### config.mk
export PLATFORM = asap7
export DESIGN_NAME = stopwatch_ctrl
export DESIGN_NICKNAME = d
export VERILOG_FILES = /design/src/rtl/timer_pkg.sv /design/src/rtl/key_debounce.sv /design/src/rtl/stopwatch_ctrl.sv
export SDC_FILE = /design/constraint.sdc
export NUM_CORES = 1
export LEC_CHECK = 0
export BUFFER_PORTS_ARGS = -buffer_cell BUFx2_ASAP7_75t_R
export CORE_ASPECT_RATIO = 0.75
export CORE_UTILIZATION = 60
export CORNER = TC
export CTS_CLUSTER_DIAMETER = 25
export DETAILED_ROUTE_END_ITERATION = 6
export PLACE_DENSITY = 0.79
export SYNTH_ARGS = -nofsm -noshare
export SYNTH_HDL_FRONTEND = slang
export SYNTH_SLANG_ARGS = --single-unit
### constraint.sdc
# times in ps, capacitances in fF
create_clock -name clk -period 510 [get_ports clk]
set_input_delay 51 -clock clk [delete_from_list [all_inputs] [get_ports clk]]
set_output_delay 51 -clock clk [all_outputs]
set_load 5 [all_outputs]
### src/rtl/timer_pkg.sv
// Shared definitions for the stopwatch control slice.
//   state_t        : FSM state encoding (IDLE/RUN/PAUSE/OVER)
//   DEF_CLK_FREQ   : default clock cycles per count tick (1 s at 50 MHz)
//   DEF_DEB_CYCLES : default key debounce length (20 ms at 50 MHz)
//   KEY_*          : bit positions of the keys in the debounced press vector
package timer_pkg;

    typedef enum logic [1:0] {
        ST_IDLE  = 2'b00,
        ST_RUN   = 2'b01,
        ST_PAUSE = 2'b10,
        ST_OVER  = 2'b11
    } state_t;

    localparam int DEF_CLK_FREQ   = 50_000_000;
    localparam int DEF_DEB_CYCLES = 1_000_000;

    localparam int NUM_KEYS = 3;
    localparam int KEY_SP   = 0;
    localparam int KEY_CLR  = 1;
    localparam int KEY_RST  = 2;

endpackage

### src/rtl/key_debounce.sv
// One raw active-low key: 2-FF synchronizer, debouncer and press detector.
//   clk   : system clock
//   reset : synchronous, active-low
//   key_n : raw key level, asynchronous, low = pressed
//   press : one-cycle pulse per accepted high-to-low transition
module key_debounce
    import timer_pkg::*;
#(
    parameter int DEB_CYCLES = DEF_DEB_CYCLES
) (
    input  logic clk,
    input  logic reset,
    input  logic key_n,
    output logic press
);

    localparam int DW = (DEB_CYCLES > 1) ? $clog2(DEB_CYCLES) : 1;
    localparam logic [DW-1:0] DEB_LAST = DW'(DEB_CYCLES - 1);

    logic          sync1_reg;
    logic          sync2_reg;
    logic          level_reg;
    logic [DW-1:0] cnt_reg;
    logic [1:0]    prime_reg;
    logic          armed_reg;
    logic          press_reg;

    // prime_reg marks when sync2_reg holds a real sample rather than the
    // value loaded by reset. A press is only reported once the key has been
    // seen released after reset, so a key held through reset stays silent.
    always_ff @(posedge clk) begin
        if (!reset) begin
            sync1_reg <= 1'b1;
            sync2_reg <= 1'b1;
            level_reg <= 1'b1;
            cnt_reg   <= '0;
            prime_reg <= '0;
            armed_reg <= 1'b0;
            press_reg <= 1'b0;
        end else begin
            sync1_reg <= key_n;
            sync2_reg <= sync1_reg;
            prime_reg <= {prime_reg[0], 1'b1};
            press_reg <= 1'b0;
            if (prime_reg[1] && sync2_reg && level_reg) begin
                armed_reg <= 1'b1;
            end
            // Count consecutive samples that disagree with the accepted
            // level; any agreeing sample restarts the count.
            if (sync2_reg != level_reg) begin
                if (cnt_reg == DEB_LAST) begin
                    level_reg <= sync2_reg;
                    cnt_reg   <= '0;
                    press_reg <= level_reg & armed_reg;
                end else begin
                    cnt_reg <= cnt_reg + DW'(1);
                end
            end else begin
                cnt_reg <= '0;
            end
        end
    end

    assign press = press_reg;

endmodule

### src/rtl/stopwatch_ctrl.sv
// Stopwatch control: debounced keys, 1-tick prescaler and run/pause/overflow FSM.
//   clk       : system clock
//   reset     : synchronous, active-low
//   en        : global enable, low freezes prescaler, state and flags
//   key_sp_n  : raw start/pause key (active-low)
//   key_clr_n : raw clear key (active-low)
//   key_rst_n : raw reset key (active-low)
//   cnt_max   : external counter is at its maximum
//   cnt_inc   : one-cycle increment pulse to the counter
//   cnt_clr   : one-cycle clear pulse to the counter
//   run_flag  : high while in RUN
//   over_flag : overflow LED, toggles each tick in OVER
//   state     : current FSM state
module stopwatch_ctrl
    import timer_pkg::*;
#(
    parameter int CLK_FREQ   = DEF_CLK_FREQ,
    parameter int DEB_CYCLES = DEF_DEB_CYCLES
) (
    input  logic       clk,
    input  logic       reset,
    input  logic       en,
    input  logic       key_sp_n,
    input  logic       key_clr_n,
    input  logic       key_rst_n,
    input  logic       cnt_max,
    output logic       cnt_inc,
    output logic       cnt_clr,
    output logic       run_flag,
    output logic       over_flag,
    output logic [1:0] state
);

    localparam int PW = (CLK_FREQ > 1) ? $clog2(CLK_FREQ) : 1;
    localparam logic [PW-1:0] PRESC_LAST = PW'(CLK_FREQ - 1);

    logic [NUM_KEYS-1:0] key_n_vec;
    logic [NUM_KEYS-1:0] press;

    assign key_n_vec[KEY_SP]  = key_sp_n;
    assign key_n_vec[KEY_CLR] = key_clr_n;
    assign key_n_vec[KEY_RST] = key_rst_n;

    genvar gi;
    generate
        for (gi = 0; gi < NUM_KEYS; gi++) begin : g_key
            key_debounce #(
                .DEB_CYCLES(DEB_CYCLES)
            ) u_key (
                .clk   (clk),
                .reset (reset),
                .key_n (key_n_vec[gi]),
                .press (press[gi])
            );
        end
    endgenerate

    state_t        state_reg;
    state_t        state_next;
    logic          over_reg;
    logic          over_next;
    logic          run_reg;
    logic [PW-1:0] presc_reg;
    logic          counting;
    logic          tick;
    logic          rst_ev;
    logic          clr_ev;
    logic          sp_ev;
    logic          tick_ev;

    assign counting = (state_reg == ST_RUN) || (state_reg == ST_OVER);
    assign tick     = counting && (presc_reg == PRESC_LAST);

    // One event per cycle: the highest-priority one wins, the rest are dropped.
    assign rst_ev  = en & press[KEY_RST];
    assign clr_ev  = en & press[KEY_CLR] & ~press[KEY_RST];
    assign sp_ev   = en & press[KEY_SP] & ~press[KEY_CLR] & ~press[KEY_RST];
    assign tick_ev = en & tick & ~(|press);

    // Prescaler only advances in RUN/OVER; held at zero otherwise so the
    // first tick after entering RUN takes a full CLK_FREQ cycles.
    always_ff @(posedge clk) begin
        if (!reset) begin
            presc_reg <= '0;
        end else if (en) begin
            if (!counting) begin
                presc_reg <= '0;
            end else if (presc_reg == PRESC_LAST) begin
                presc_reg <= '0;
            end else begin
                presc_reg <= presc_reg + PW'(1);
            end
        end
    end

    always_ff @(posedge clk) begin
        if (!reset) begin
            state_reg <= ST_IDLE;
            over_reg  <= 1'b0;
            run_reg   <= 1'b0;
        end else begin
            state_reg <= state_next;
            over_reg  <= over_next;
            run_reg   <= (state_next == ST_RUN);
        end
    end

    always_comb begin
        state_next = state_reg;
        over_next  = over_reg;
        if (rst_ev) begin
            state_next = ST_IDLE;
            over_next  = 1'b0;
        end else if (clr_ev) begin
            // counter clear only; state and flags untouched
            state_next = state_reg;
        end else if (sp_ev) begin
            case (state_reg)
                ST_IDLE, ST_PAUSE: state_next = ST_RUN;
                ST_RUN:            state_next = ST_PAUSE;
                default:           state_next = state_reg;
            endcase
        end else if (tick_ev) begin
            case (state_reg)
                ST_RUN: begin
                    if (cnt_max) begin
                        state_next = ST_OVER;
                        over_next  = 1'b1;
                    end
                end
                ST_OVER: over_next = ~over_reg;
                default: over_next = over_reg;
            endcase
        end
    end

    always_comb begin
        cnt_inc = (state_reg == ST_RUN) && tick_ev && !cnt_max;
        cnt_clr = rst_ev || clr_ev || ((state_reg == ST_RUN) && tick_ev && cnt_max);
    end

    assign run_flag  = run_reg;
    assign over_flag = over_reg;
    assign state     = state_reg;

endmodule

==> reports/results.txt, run 1 <==
Clk Latency, worst-skew pair - 67 ps
switching share of power - 22.14%
Iteration-0 DRC Markers - 96
drt first pass iters - 2
Via density - 7.098
minimum clock period - 403.0 ps
Synth Cell Area - 67.56 sq um
Initial Utilization - 62.13%
number of buffers created by CTS - 9
die area - 159.5 sq um
RSZ-0062 raised after global routing - no
Int Power - 299.2 uW
Root Driver - BUFx4
Seq/Total Area, Yosys - 46.18%
fraction of registers with async set/reset - 0%
Max Cap Viol - 0
Hold-fix buffers, CTS - 1
P_sw - 85.09 uW
number of global-route vias before repair - 3,673
clock-pin slew on the worst setup and hold paths - 29 ps
f_max - 2482 MHz
post-synthesis cell type count - 30
first-pass GRT wire length - 1574 um
core region area - 108.7 sq um
Critical Path RT - 459 ps
max reg flops - 60
largest net degree at the start of global routing - 20
outcome - completed
antenna diode count - 0
area delta synth->final - 5.373%
GR Util All Layers - 7.288%
IO Port Bufs - 12
final hold vios - 0
Die H - 11.19 um
leading cell types in the layout, fill and taps excluded - DFFHQNx1 (107), AND3x1 (54), NAND2x1 (40), OR3x1 (39), INVx1 (34)
Final nets - 505
Combinational Power Share - 2.3%
slew margin rel. - 61.29%
Post-CTS Setup Bufs - 0
Die Width - 14.25 um
Synth Flop Type - DFFHQNx1
layout cell share with drive strength beyond 1 - 25.05%
critical path fanouts, max - 4
Clk pwr share - 32.7%
Gate Count Post-Synth - 484
Avg Cell Area, Syn - 0.1396 sq um
Worst VDD drop - 1.600 mV
post-cts resize count - 0
FF+latch count, synth - 107
Tcrit/Tclk final - 79.02%
sequential share of power - 64.9%
PD cells - 5398 nW/um^2
Worst Skew - 4.727 ps
WL final - 908 um
dpl hpwl - 651.4 um
average wire per standard cell - 1.596 um
Sink Count - 107
Layout Utilization - 65.47%
I/O pin count - 13
synth warn - 1
total chip power - 384.3 uW
Clock Path Buffers - 2
remaining antenna violation count after routing - 0
Hold Path Class - in2reg
crit path kind - reg2out
Congestion Overflow GR - 0
gpl congestion - 0.5300
CTS tree - built
Row Count - 33
measured slew at the worst slew-check pin - 123.9 ps
final setup vio count - 0
CP endpoint kind - output pin
Setup TNS - 0 ps
crit start category - flop
final-report max-slew violation count - 0
leading cell type in the layout, fill and taps excluded - DFFHQNx1
via count - 4,039
CP arrival - 352 ps
Remaining DRCs - 0
H-tree depth - 3
Syn Nets - 491
Leakage - 62.98 nW
per-layer routing:
| metal | GRT usage [%] | routed length [um] | vias to the layer above |
|---|---|---|---|
| M2 | 17.67 | 420 | 2165 |
| M3 | 13.76 | 426 | 142 |
| M5 | 1.621 | 12 | 0 |
| M1 | - | - | 1718 |
| M4 | 2.485 | 49 | 14 |
| M7 | 0 | 0 | - |
| M6 | 0 | 0 | 0 |
synthesized netlist by cell type, types with 2 or more instances:
cell / n / area, sq um
OA211x2: 5 / 0.5832
OR2x2: 22 / 1.925
AND4x1: 8 / 0.8165
OA21x2: 3 / 0.3062
NAND2x1: 40 / 3.499
DFFHQNx1: 107 / 31.20
XNOR2x2: 6 / 0.9623
AOI21x1: 4 / 0.4666
OAI21x1: 27 / 3.149
AO21x1: 4 / 0.3499
XOR2x2: 24 / 3.849
OR3x1: 39 / 3.412
BUFx2: 10 / 0.7290
AND5x1: 7 / 0.8165
AND2x2: 29 / 2.537
BUFx3: 2 / 0.1750
OR4x1: 28 / 2.858
AND3x1: 54 / 4.724
OR5x1: 11 / 1.283
NOR3x1: 2 / 0.3208
NOR2x1: 10 / 0.8748
INVx1: 34 / 1.487
final cells by class:
class                           instances  area, sq um
Clock buffer                           13        1.341
Clock inverter                          3       0.2479
Fill cell                             524        37.54
Inverter                               34        1.487
Multi-Input combinational cell        330        33.83
Sequential cell                       107        31.20
Tap cell                               66        1.925
Timing Repair Buffer                   16        1.166
power by group through the flow:
stage / Combinational (mW) / Clock (mW) / Sequential (mW)
finish: 0.00903 / 0.126 / 0.250
global route: 0.00954 / 0.135 / 0.250
global placement: 0.00848 / 0 / 0.260
detailed placement: 0.00854 / 0 / 0.261
CTS: 0.00871 / 0.127 / 0.250
floorplan: 0.00719 / 0 / 0.260
critical path: stages (launching register included):
cell and delay (ps):
DFFHQNx1 70, INVx1 14, OR4x1 38, OR5x1 64
OR4x1 55, OAI21x1 16, BUFx2 29
worst paths after layout:
check,start,end,slack [ps],cells past startpoint
setup / recovery,presc_reg[18],cnt_clr,107,6
hold / removal,reset,g_key[1].u_key.prime_reg[0],19,2
setup reg to reg,g_key[2].u_key.cnt_reg[0],g_key[2].u_key.cnt_reg[16],169,5
hold reg to reg,g_key[1].u_key.prime_reg[0],g_key[1].u_key.prime_reg[1],45,1
metrics by stage:
stage | instances | cell area, sq um | setup WS [ps] | hold slack [ps]
2_1_floorplan | 484 | 67.56 | 192.8 | 40.39
3_3_place_gp | 549 | 69.31 | 172.3 | 45.82
3_5_place_dp | 549 | 69.31 | 168.6 | 46.29
4_1_cts | 566 | 70.98 | 106.3 | 1.180
5_1_grt | 569 | 71.19 | 92.88 | 15.32
6_report | 569 | 71.19 | 107.0 | 19.34
kinds of logic (layout without fill, tap and decap cells):
| group | after synthesis | count (layout) | synth area share, % |
|---|---|---|---|
| buffers and inverters | 47 | 66 | 3.755 |
| xor gates and xnor gates | 30 | 30 | 7.121 |
| DFF | 107 | 107 | 46.18 |
| and+or+nand+nor | 254 | 254 | 34.92 |
| AOI/OAI and AO/OA | 46 | 46 | 8.028 |
Note: power is estimated with default switching activity, not from simulation.
==> run 2, diff against run 1 <==
--- a/config.mk
+++ b/config.mk
@@ -5,6 +5,7 @@
 export SDC_FILE = /design/constraint.sdc
 export NUM_CORES = 1
 export LEC_CHECK = 0
+export ABC_AREA = 1
 export BUFFER_PORTS_ARGS = -buffer_cell BUFx2_ASAP7_75t_R
 export CORE_ASPECT_RATIO = 0.75
 export CORE_UTILIZATION = 60
==> constraint.sdc (replaced) <==
# times in ps, capacitances in fF
create_clock -name clk -period 390 [get_ports clk]
set_input_delay 39 -clock clk [delete_from_list [all_inputs] [get_ports clk]]
set_output_delay 39 -clock clk [all_outputs]
set_load 5 [all_outputs]
==> run 2 against run 1 <==
  * Flip-flop and latch count unchanged
  * Sequential power is 30% higher
  * Final cell count rose by 36%
  * Wire length is 29% higher
  * Via count up 25%
  * Sequential share of layout area fell by 7.8 points
  * Utilization fell by 0.78 points
  * Synthesized cell count up 37%
  * Worst hold slack worse by 14 ps
==> reports/results.txt, run 2 <==
synth warn - 1 (unchanged)
layout cell share with drive strength beyond 1 - 18.94% (was 25.05%)
Synth Flop Type - DFFHQNx1 (unchanged)
Max Cap Viol - 0 (unchanged)
Die H - 12.07 um (was 11.19 um)
crit path cell chain - NOR2x1 -> NAND2x2 -> NOR2x2 -> NAND3x1 -> NOR2x2 -> INVx1 -> NOR2x1 -> OR3x1 -> BUFx2 (was INVx1 -> OR4x1 -> OR5x1 -> OR4x1 -> OAI21x1 -> BUFx2)
measured slew at the worst slew-check pin - 133.6 ps (was 123.9 ps)
via count - 5,057 (was 4,039)
GR Util All Layers - 8.034% (was 7.288%)
Clock Path Buffers - 2 (unchanged)
post-synthesis cell type count - 33 (was 30)
Non-Filler Instances - 771 (was 569)
Leakage - 72.68 nW (was 62.98 nW)
Row Count - 37 (was 33)
fraction of registers with async set/reset - 0% (unchanged)
Inst Count DP - 743 (was 549)
area delta synth->final - 6.610% (was 5.373%)
top cells by count, synth - INVx1 (108), DFFHQNx1 (107), NAND2x1 (90), NOR2x1 (78), AND3x1 (56) (was DFFHQNx1 (107), AND3x1 (54), NAND2x1 (40), OR3x1 (39), INVx1 (34))
Hold Path Class - in2reg (unchanged)
Setup TNS - 0 ps (unchanged)
Initial Utilization - 60.68% (was 62.13%)
Worst VDD drop - 2.202 mV (was 1.600 mV)
number of buffers created by CTS - 9 (unchanged)
reg-to-reg critical path startpoint - g_key[2].u_key.cnt_reg[0] (unchanged)
beginning of the worst hold path - reset (unchanged)
Remaining DRCs - 0 (unchanged)
final-report max-slew violation count - 0 (unchanged)
drt first pass iters - 4 (was 2)
Die Width - 15.43 um (was 14.25 um)
critical path fanouts, max - 3 (was 4)
RSZ-0062 raised after global routing - no (unchanged)
cell with the most instances after synthesis - INVx1 (was DFFHQNx1)
worst path bufs/invs - 2 (unchanged)
Final nets - 699 (was 505)
crit path kind - reg2out (unchanged)
CP endpoint kind - output pin (unchanged)
total chip power - 513.5 uW (was 384.3 uW)
Worst Skew - 5.566 ps (was 4.727 ps)
largest net degree at the start of global routing - 19 (was 20)
Sink Count - 107 (unchanged)
first-pass GRT wire length - 2047 um (was 1574 um)
core region area - 133.8 sq um (was 108.7 sq um)
outcome - completed (unchanged)
post-synth top area cell - DFFHQNx1 (unchanged)
Iteration-0 DRC Markers - 89 (was 96)
leading cell type in the layout, fill and taps excluded - DFFHQNx1 (unchanged)
dpl ws - 73.07 ps (was 168.6 ps)
Via density - 6.559 (was 7.098)
Congestion Overflow GR - 0 (unchanged)
slowest cell delay on critical path - 66 ps (was 70 ps)
minimum clock period - 368.2 ps
post-synth top area share - 38.43% (was 46.18%)
Max stage delay cell, worst path - DFFHQNx1 (unchanged)
f_max - 2716 MHz
hold slack - 5.466 ps (was 19.34 ps)
remaining antenna violation count after routing - 0 (unchanged)
Syn Nets - 670 (was 491)
PD cells - 5934 nW/um^2 (was 5398 nW/um^2)
Seq/Total Area, Yosys - 38.43% (was 46.18%)
max reg flops - 60 (unchanged)
number of global-route vias before repair - 4,781 (was 3,673)
CP arrival - 329 ps (was 352 ps)
crit start category - flop (unchanged)
clock-pin slew on the worst setup and hold paths - 30 ps (was 29 ps)
leading cell types in the layout, fill and taps excluded - DFFHQNx1 (107), INVx1 (106), NAND2x1 (90), NOR2x1 (78), AND3x1 (56) (was DFFHQNx1 (107), AND3x1 (54), NAND2x1 (40), OR3x1 (39), INVx1 (34))
Cell Area, Placed - 83.66 sq um (was 69.31 sq um)
final setup vio count - 0 (unchanged)
CTS tree - built (unchanged)
CP startpoint - presc_reg[1] (was presc_reg[18])
fillcell total - 713 (was 524)
Synth area leaders - DFFHQNx1 (38%), NAND2x1 (9.7%), NOR2x1 (8.4%) (was DFFHQNx1 (46%), AND3x1 (7.0%), XOR2x2 (5.7%))
Synth Cell Area - 81.18 sq um (was 67.56 sq um)
final hold vios - 0 (unchanged)
gpl congestion - 0.5751 (was 0.5300)
Avg Cell Area, Syn - 0.1224 sq um (was 0.1396 sq um)
Root Driver - BUFx4 (unchanged)
Tcrit/Tclk final - 94.40%
cell family with the largest share of critical-path delay - simple AND/OR/NAND/NOR gates (unchanged)
die area - 186.3 sq um (was 159.5 sq um)
I/O pin count - 13 (unchanged)
FF+latch count, synth - 107 (unchanged)
Gate Count Post-Synth - 663 (was 484)
antenna diode count - 0 (unchanged)
WL final - 1172 um (was 908 um)
H-tree depth - 3 (unchanged)
Layout Utilization - 64.69% (was 65.47%)
Critical Path RT - 351 ps (was 459 ps)
slew margin rel. - 58.26% (was 61.29%)
Clk Latency, worst-skew pair - 68 ps (was 67 ps)
Layout Cell Area excl Fill - 86.55 sq um (was 71.19 sq um)
IO Port Bufs - 12 (unchanged)
setup ws final - 21.82 ps (was 107.0 ps)
average wire per standard cell - 1.520 um (was 1.596 um)
dpl hpwl - 892 um (was 651.4 um)
-- run 2: changes by cell type after synthesis, sizes merged, moves of 11 or more --
cell	change
XOR2	-17
INV	+78
OR4	-23
OR2	-14
AOI21	+27
NAND2	+53
AND4	+12
OR3	-24
NAND3	+16
OR5	-11
NOR2	+77
-- run 2: repair_timing --
item	in CTS	in global routing
setup endpoints to repair	1	1
setup buffers	1	7
hold buffers	3	1
pin swaps	0	3
hold endpoints to repair	3	1
resized for setup	0	2
-- run 2: layer usage --
| metal | track usage [%] | routed length, um |
|---|---|---|
| M2 | 20.10 | 535 |
| M3 | 15.07 | 534 |
| M4 | 2.580 | 89 |
| M5 | 1.562 | 13 |
| M6 | 0 | 0 |
| M7 | 0 | 0 |
-- run 2: layout make-up --
type | instances | area [sq um] | area share (%)
Sequential cell | 107 | 31.20 | 36.05
Tap cell | 74 | 2.158 | 2.493
Timing Repair Buffer | 27 | 2.129 | 2.460
Clock inverter | 4 | 0.5978 | 0.6907
Clock buffer | 12 | 1.268 | 1.466
Multi-Input combinational cell | 435 | 44.19 | 51.06
Inverter | 112 | 5.001 | 5.778
-- run 2: final timing paths --
kind	to	slack, ps	cells past startpoint
worst max register to register	g_key[2].u_key.cnt_reg[18]	89	6
worst min-delay path	g_key[1].u_key.prime_reg[0]	5	2
worst min register to register	g_key[2].u_key.sync2_reg	43	1
worst max-delay path	cnt_clr	22	9
-- run 2: cell families after synthesis --
kind of cell / count (synthesis) / share of synthesized area (%)
and+or+nand+nor: 343 / 41.22
buffers and inverters: 121 / 7.130
xor gates and xnor gates: 9 / 1.778
DFF: 107 / 38.43
AOI/OAI and AO/OA: 83 / 11.44
-- run 2: power breakdown --
part / leakage, nW / switching [mW] / internal, mW
registers: 23.4 / 0.00183 / 0.324
clock network: 1.94 / 0.110 / 0.0620
logic: 47.3 / 0.00999 / 0.00584
total: 72.7 / 0.122 / 0.392
==> run 3, diff against run 2 <==
--- a/config.mk
+++ b/config.mk
@@ -13,6 +13,7 @@
 export CTS_CLUSTER_DIAMETER = 25
 export DETAILED_ROUTE_END_ITERATION = 6
 export PLACE_DENSITY = 0.79
+export REMOVE_ABC_BUFFERS = 1
 export SYNTH_ARGS = -nofsm -noshare
 export SYNTH_HDL_FRONTEND = slang
 export SYNTH_SLANG_ARGS = --single-unit
==> run 3 against run 2 <==
  * Count of clock-buffer cells in the layout unchanged
  * Utilization increased by 0.80 points
  * Via count increased by 1.5%
  * Final area increased by 1.2%
  * Global-route usage increased by 0.12 points
  * Critical path depth unchanged
  * Die area unchanged
  * Flip-flop and latch count unchanged
  * Combinational power increased by 3%
  * Clock power increased by 30%
  * Largest cell class unchanged
  * Largest power group unchanged
  * Highest routed layer unchanged
==> reports/results.txt, run 3 (same netlist as run 2, synthesis figures left out) <==
minimum clock period - 372.9 ps (was 368.2 ps)
number of global-route vias before repair - 4,869 (was 4,781)
average wire per standard cell - 1.525 um (was 1.520 um)
R2R setup slack - 93 ps (was 89 ps)
final setup vio count - 0 (unchanged)
Congestion Overflow GR - 0 (unchanged)
gpl congestion - 0.5519 (was 0.5751)
crit path cell chain - NOR2x1 -> NAND3x1 -> INVx1 -> NAND3x1 -> NOR2x2 -> INVx1 -> NOR2x1 -> OR3x1 -> BUFx2 (was NOR2x1 -> NAND2x2 -> NOR2x2 -> NAND3x1 -> NOR2x2 -> INVx1 -> NOR2x1 -> OR3x1 -> BUFx2)
Sink Count - 107 (unchanged)
layout cell share with drive strength beyond 1 - 19.26% (was 18.94%)
M3 WL - 545 um (was 534 um)
wire length on M4 - 76 um (was 89 um)
Hold Path Class - in2reg (unchanged)
Max Used Layer - M5 (unchanged)
Max Cap Viol - 0 (unchanged)
critical path fanouts, max - 4 (was 3)
crit path kind - reg2out (unchanged)
Cell Area, Placed - 83.66 sq um (unchanged)
clock-pin slew on the worst setup and hold paths - 32 ps (was 30 ps)
GR Util All Layers - 8.154% (was 8.034%)
max reg flops - 60 (unchanged)
multi-input combinational cell area - 44.19 sq um (unchanged)
WL final - 1182 um (was 1172 um)
slowest cell delay on critical path - 68 ps (was 66 ps)
RSZ-0062 raised after global routing - no (unchanged)
CP arrival - 334 ps (was 329 ps)
Initial Utilization - 60.68% (unchanged)
fillcell total - 690 (was 713)
Worst VDD drop - 2.477 mV (was 2.202 mV)
Critical Path RT - 351 ps (about the same)
Final nets - 703 (was 699)
Remaining DRCs - 0 (unchanged)
Clk Latency, worst-skew pair - 69 ps (was 68 ps)
Clock Path Buffers - 2 (unchanged)
CP endpoint kind - output pin (unchanged)
outcome - completed (unchanged)
total chip power - 566.1 uW (was 513.5 uW)
die area - 186.3 sq um (unchanged)
antenna diode count - 0 (unchanged)
largest net degree at the start of global routing - 19 (unchanged)
CTS tree - built (unchanged)
cell family with the largest share of critical-path delay - simple AND/OR/NAND/NOR gates (unchanged)
Layout Cell Area excl Fill - 87.61 sq um (was 86.55 sq um)
final hold vios - 0 (unchanged)
crit start category - flop (unchanged)
dpl ws - 74.51 ps (was 73.07 ps)
area delta synth->final - 7.921% (was 6.610%)
Worst Skew - 5.000 ps (was 5.566 ps)
H-tree depth - 3 (unchanged)
Die Width - 15.43 um (unchanged)
drt first pass iters - 4 (unchanged)
Iteration-0 DRC Markers - 123 (was 89)
core region area - 133.8 sq um (unchanged)
Root Driver - BUFx4 (unchanged)
I/O pin count - 13 (unchanged)
leading cell types in the layout, fill and taps excluded - INVx1 (107), DFFHQNx1 (107), NAND2x1 (90), NOR2x1 (78), AND3x1 (56) (was DFFHQNx1 (107), INVx1 (106), NAND2x1 (90), NOR2x1 (78), AND3x1 (56))
Die H - 12.07 um (unchanged)
Leakage - 74.64 nW (was 72.68 nW)
Max stage delay cell, worst path - DFFHQNx1 (unchanged)
dpl hpwl - 898.6 um (was 892 um)
worst path bufs/invs - 3 (was 2)
Tcrit/Tclk final - 95.61% (was 94.40%)
Row Count - 37 (unchanged)
Setup TNS - 0 ps (unchanged)
remaining antenna violation count after routing - 0 (unchanged)
setup ws final - 17.12 ps (was 21.82 ps)
number of buffers created by CTS - 9 (unchanged)
hold slack - 4.811 ps (was 5.466 ps)
PD cells - 6461 nW/um^2 (was 5934 nW/um^2)
IO Port Bufs - 12 (unchanged)
final-report max-slew violation count - 0 (unchanged)
measured slew at the worst slew-check pin - 134.6 ps (was 133.6 ps)
M2 wire length - 542 um (was 535 um)
Via density - 6.625 (was 6.559)
f_max - 2682 MHz (was 2716 MHz)
via count - 5,134 (was 5,057)
Sequential cell area - 31.20 sq um (unchanged)
first-pass GRT wire length - 2066 um (was 2047 um)
slew margin rel. - 57.94% (was 58.26%)
run 3: worst register-to-register path, stage by stage (launching register included):
cell	delay, ps
DFFHQNx1	67
OR3x2	50
NOR2x1	23
AND4x2	43
AOI21x1	46
INVx2	42
NOR3x1	23
run 3: stage by stage:
step	utilization (%)	std cells
floorplan	-	654
detailed placement	62.53	743
global route	65.49	775
CTS	64.89	766
global placement	62.53	743
finish	65.49	775
run 3: report_power, final:
| group | internal (mW) | switching [mW] | leakage [nW] |
|---|---|---|---|
| Sequential | 0.324 | 0.00178 | 23.4 |
| Combinational | 0.00619 | 0.0101 | 47.9 |
| Clock | 0.110 | 0.114 | 3.30 |
| Total | 0.440 | 0.126 | 74.6 |
run 3: repair_timing:
| action | CTS | global route |
|---|---|---|
| endpoints found under the setup margin | 1 | 1 |
| pin swaps | 0 | 2 |
| hold endpoints to repair | 6 | 0 |
| setup buffers | 2 | 9 |
| cloned | 0 | 0 |
| gates resized for setup | 0 | 1 |
| hold buffers | 5 | 0 |
run 3: routing by layer:
metal | global-route usage [%] | vias to the layer above
M6 | 0 | 0
M7 | 0 | -
M2 | 20.19 | 2744
M3 | 15.28 | 193
M1 | - | 2180
M4 | 2.476 | 17
M5 | 2.002 | 0
run 3: cell type report:
| class | instances | area share, % |
|---|---|---|
| Multi-Input combinational cell | 435 | 50.44 |
| Sequential cell | 107 | 35.61 |
| Inverter | 112 | 5.691 |
| Timing Repair Buffer | 31 | 2.812 |
| Tap cell | 74 | 2.463 |
| Clock buffer | 12 | 2.280 |
| Clock inverter | 4 | 0.6990 |
run 3: final timing paths:
check / from / to / depth (start not counted)
worst min-delay path: key_clr_n / g_key[1].u_key.sync1_reg / 3
worst min register to register: g_key[2].u_key.sync1_reg / g_key[2].u_key.sync2_reg / 1
worst max-delay path: presc_reg[22] / cnt_clr / 9
worst max register to register: g_key[2].u_key.cnt_reg[0] / g_key[2].u_key.cnt_reg[18] / 6
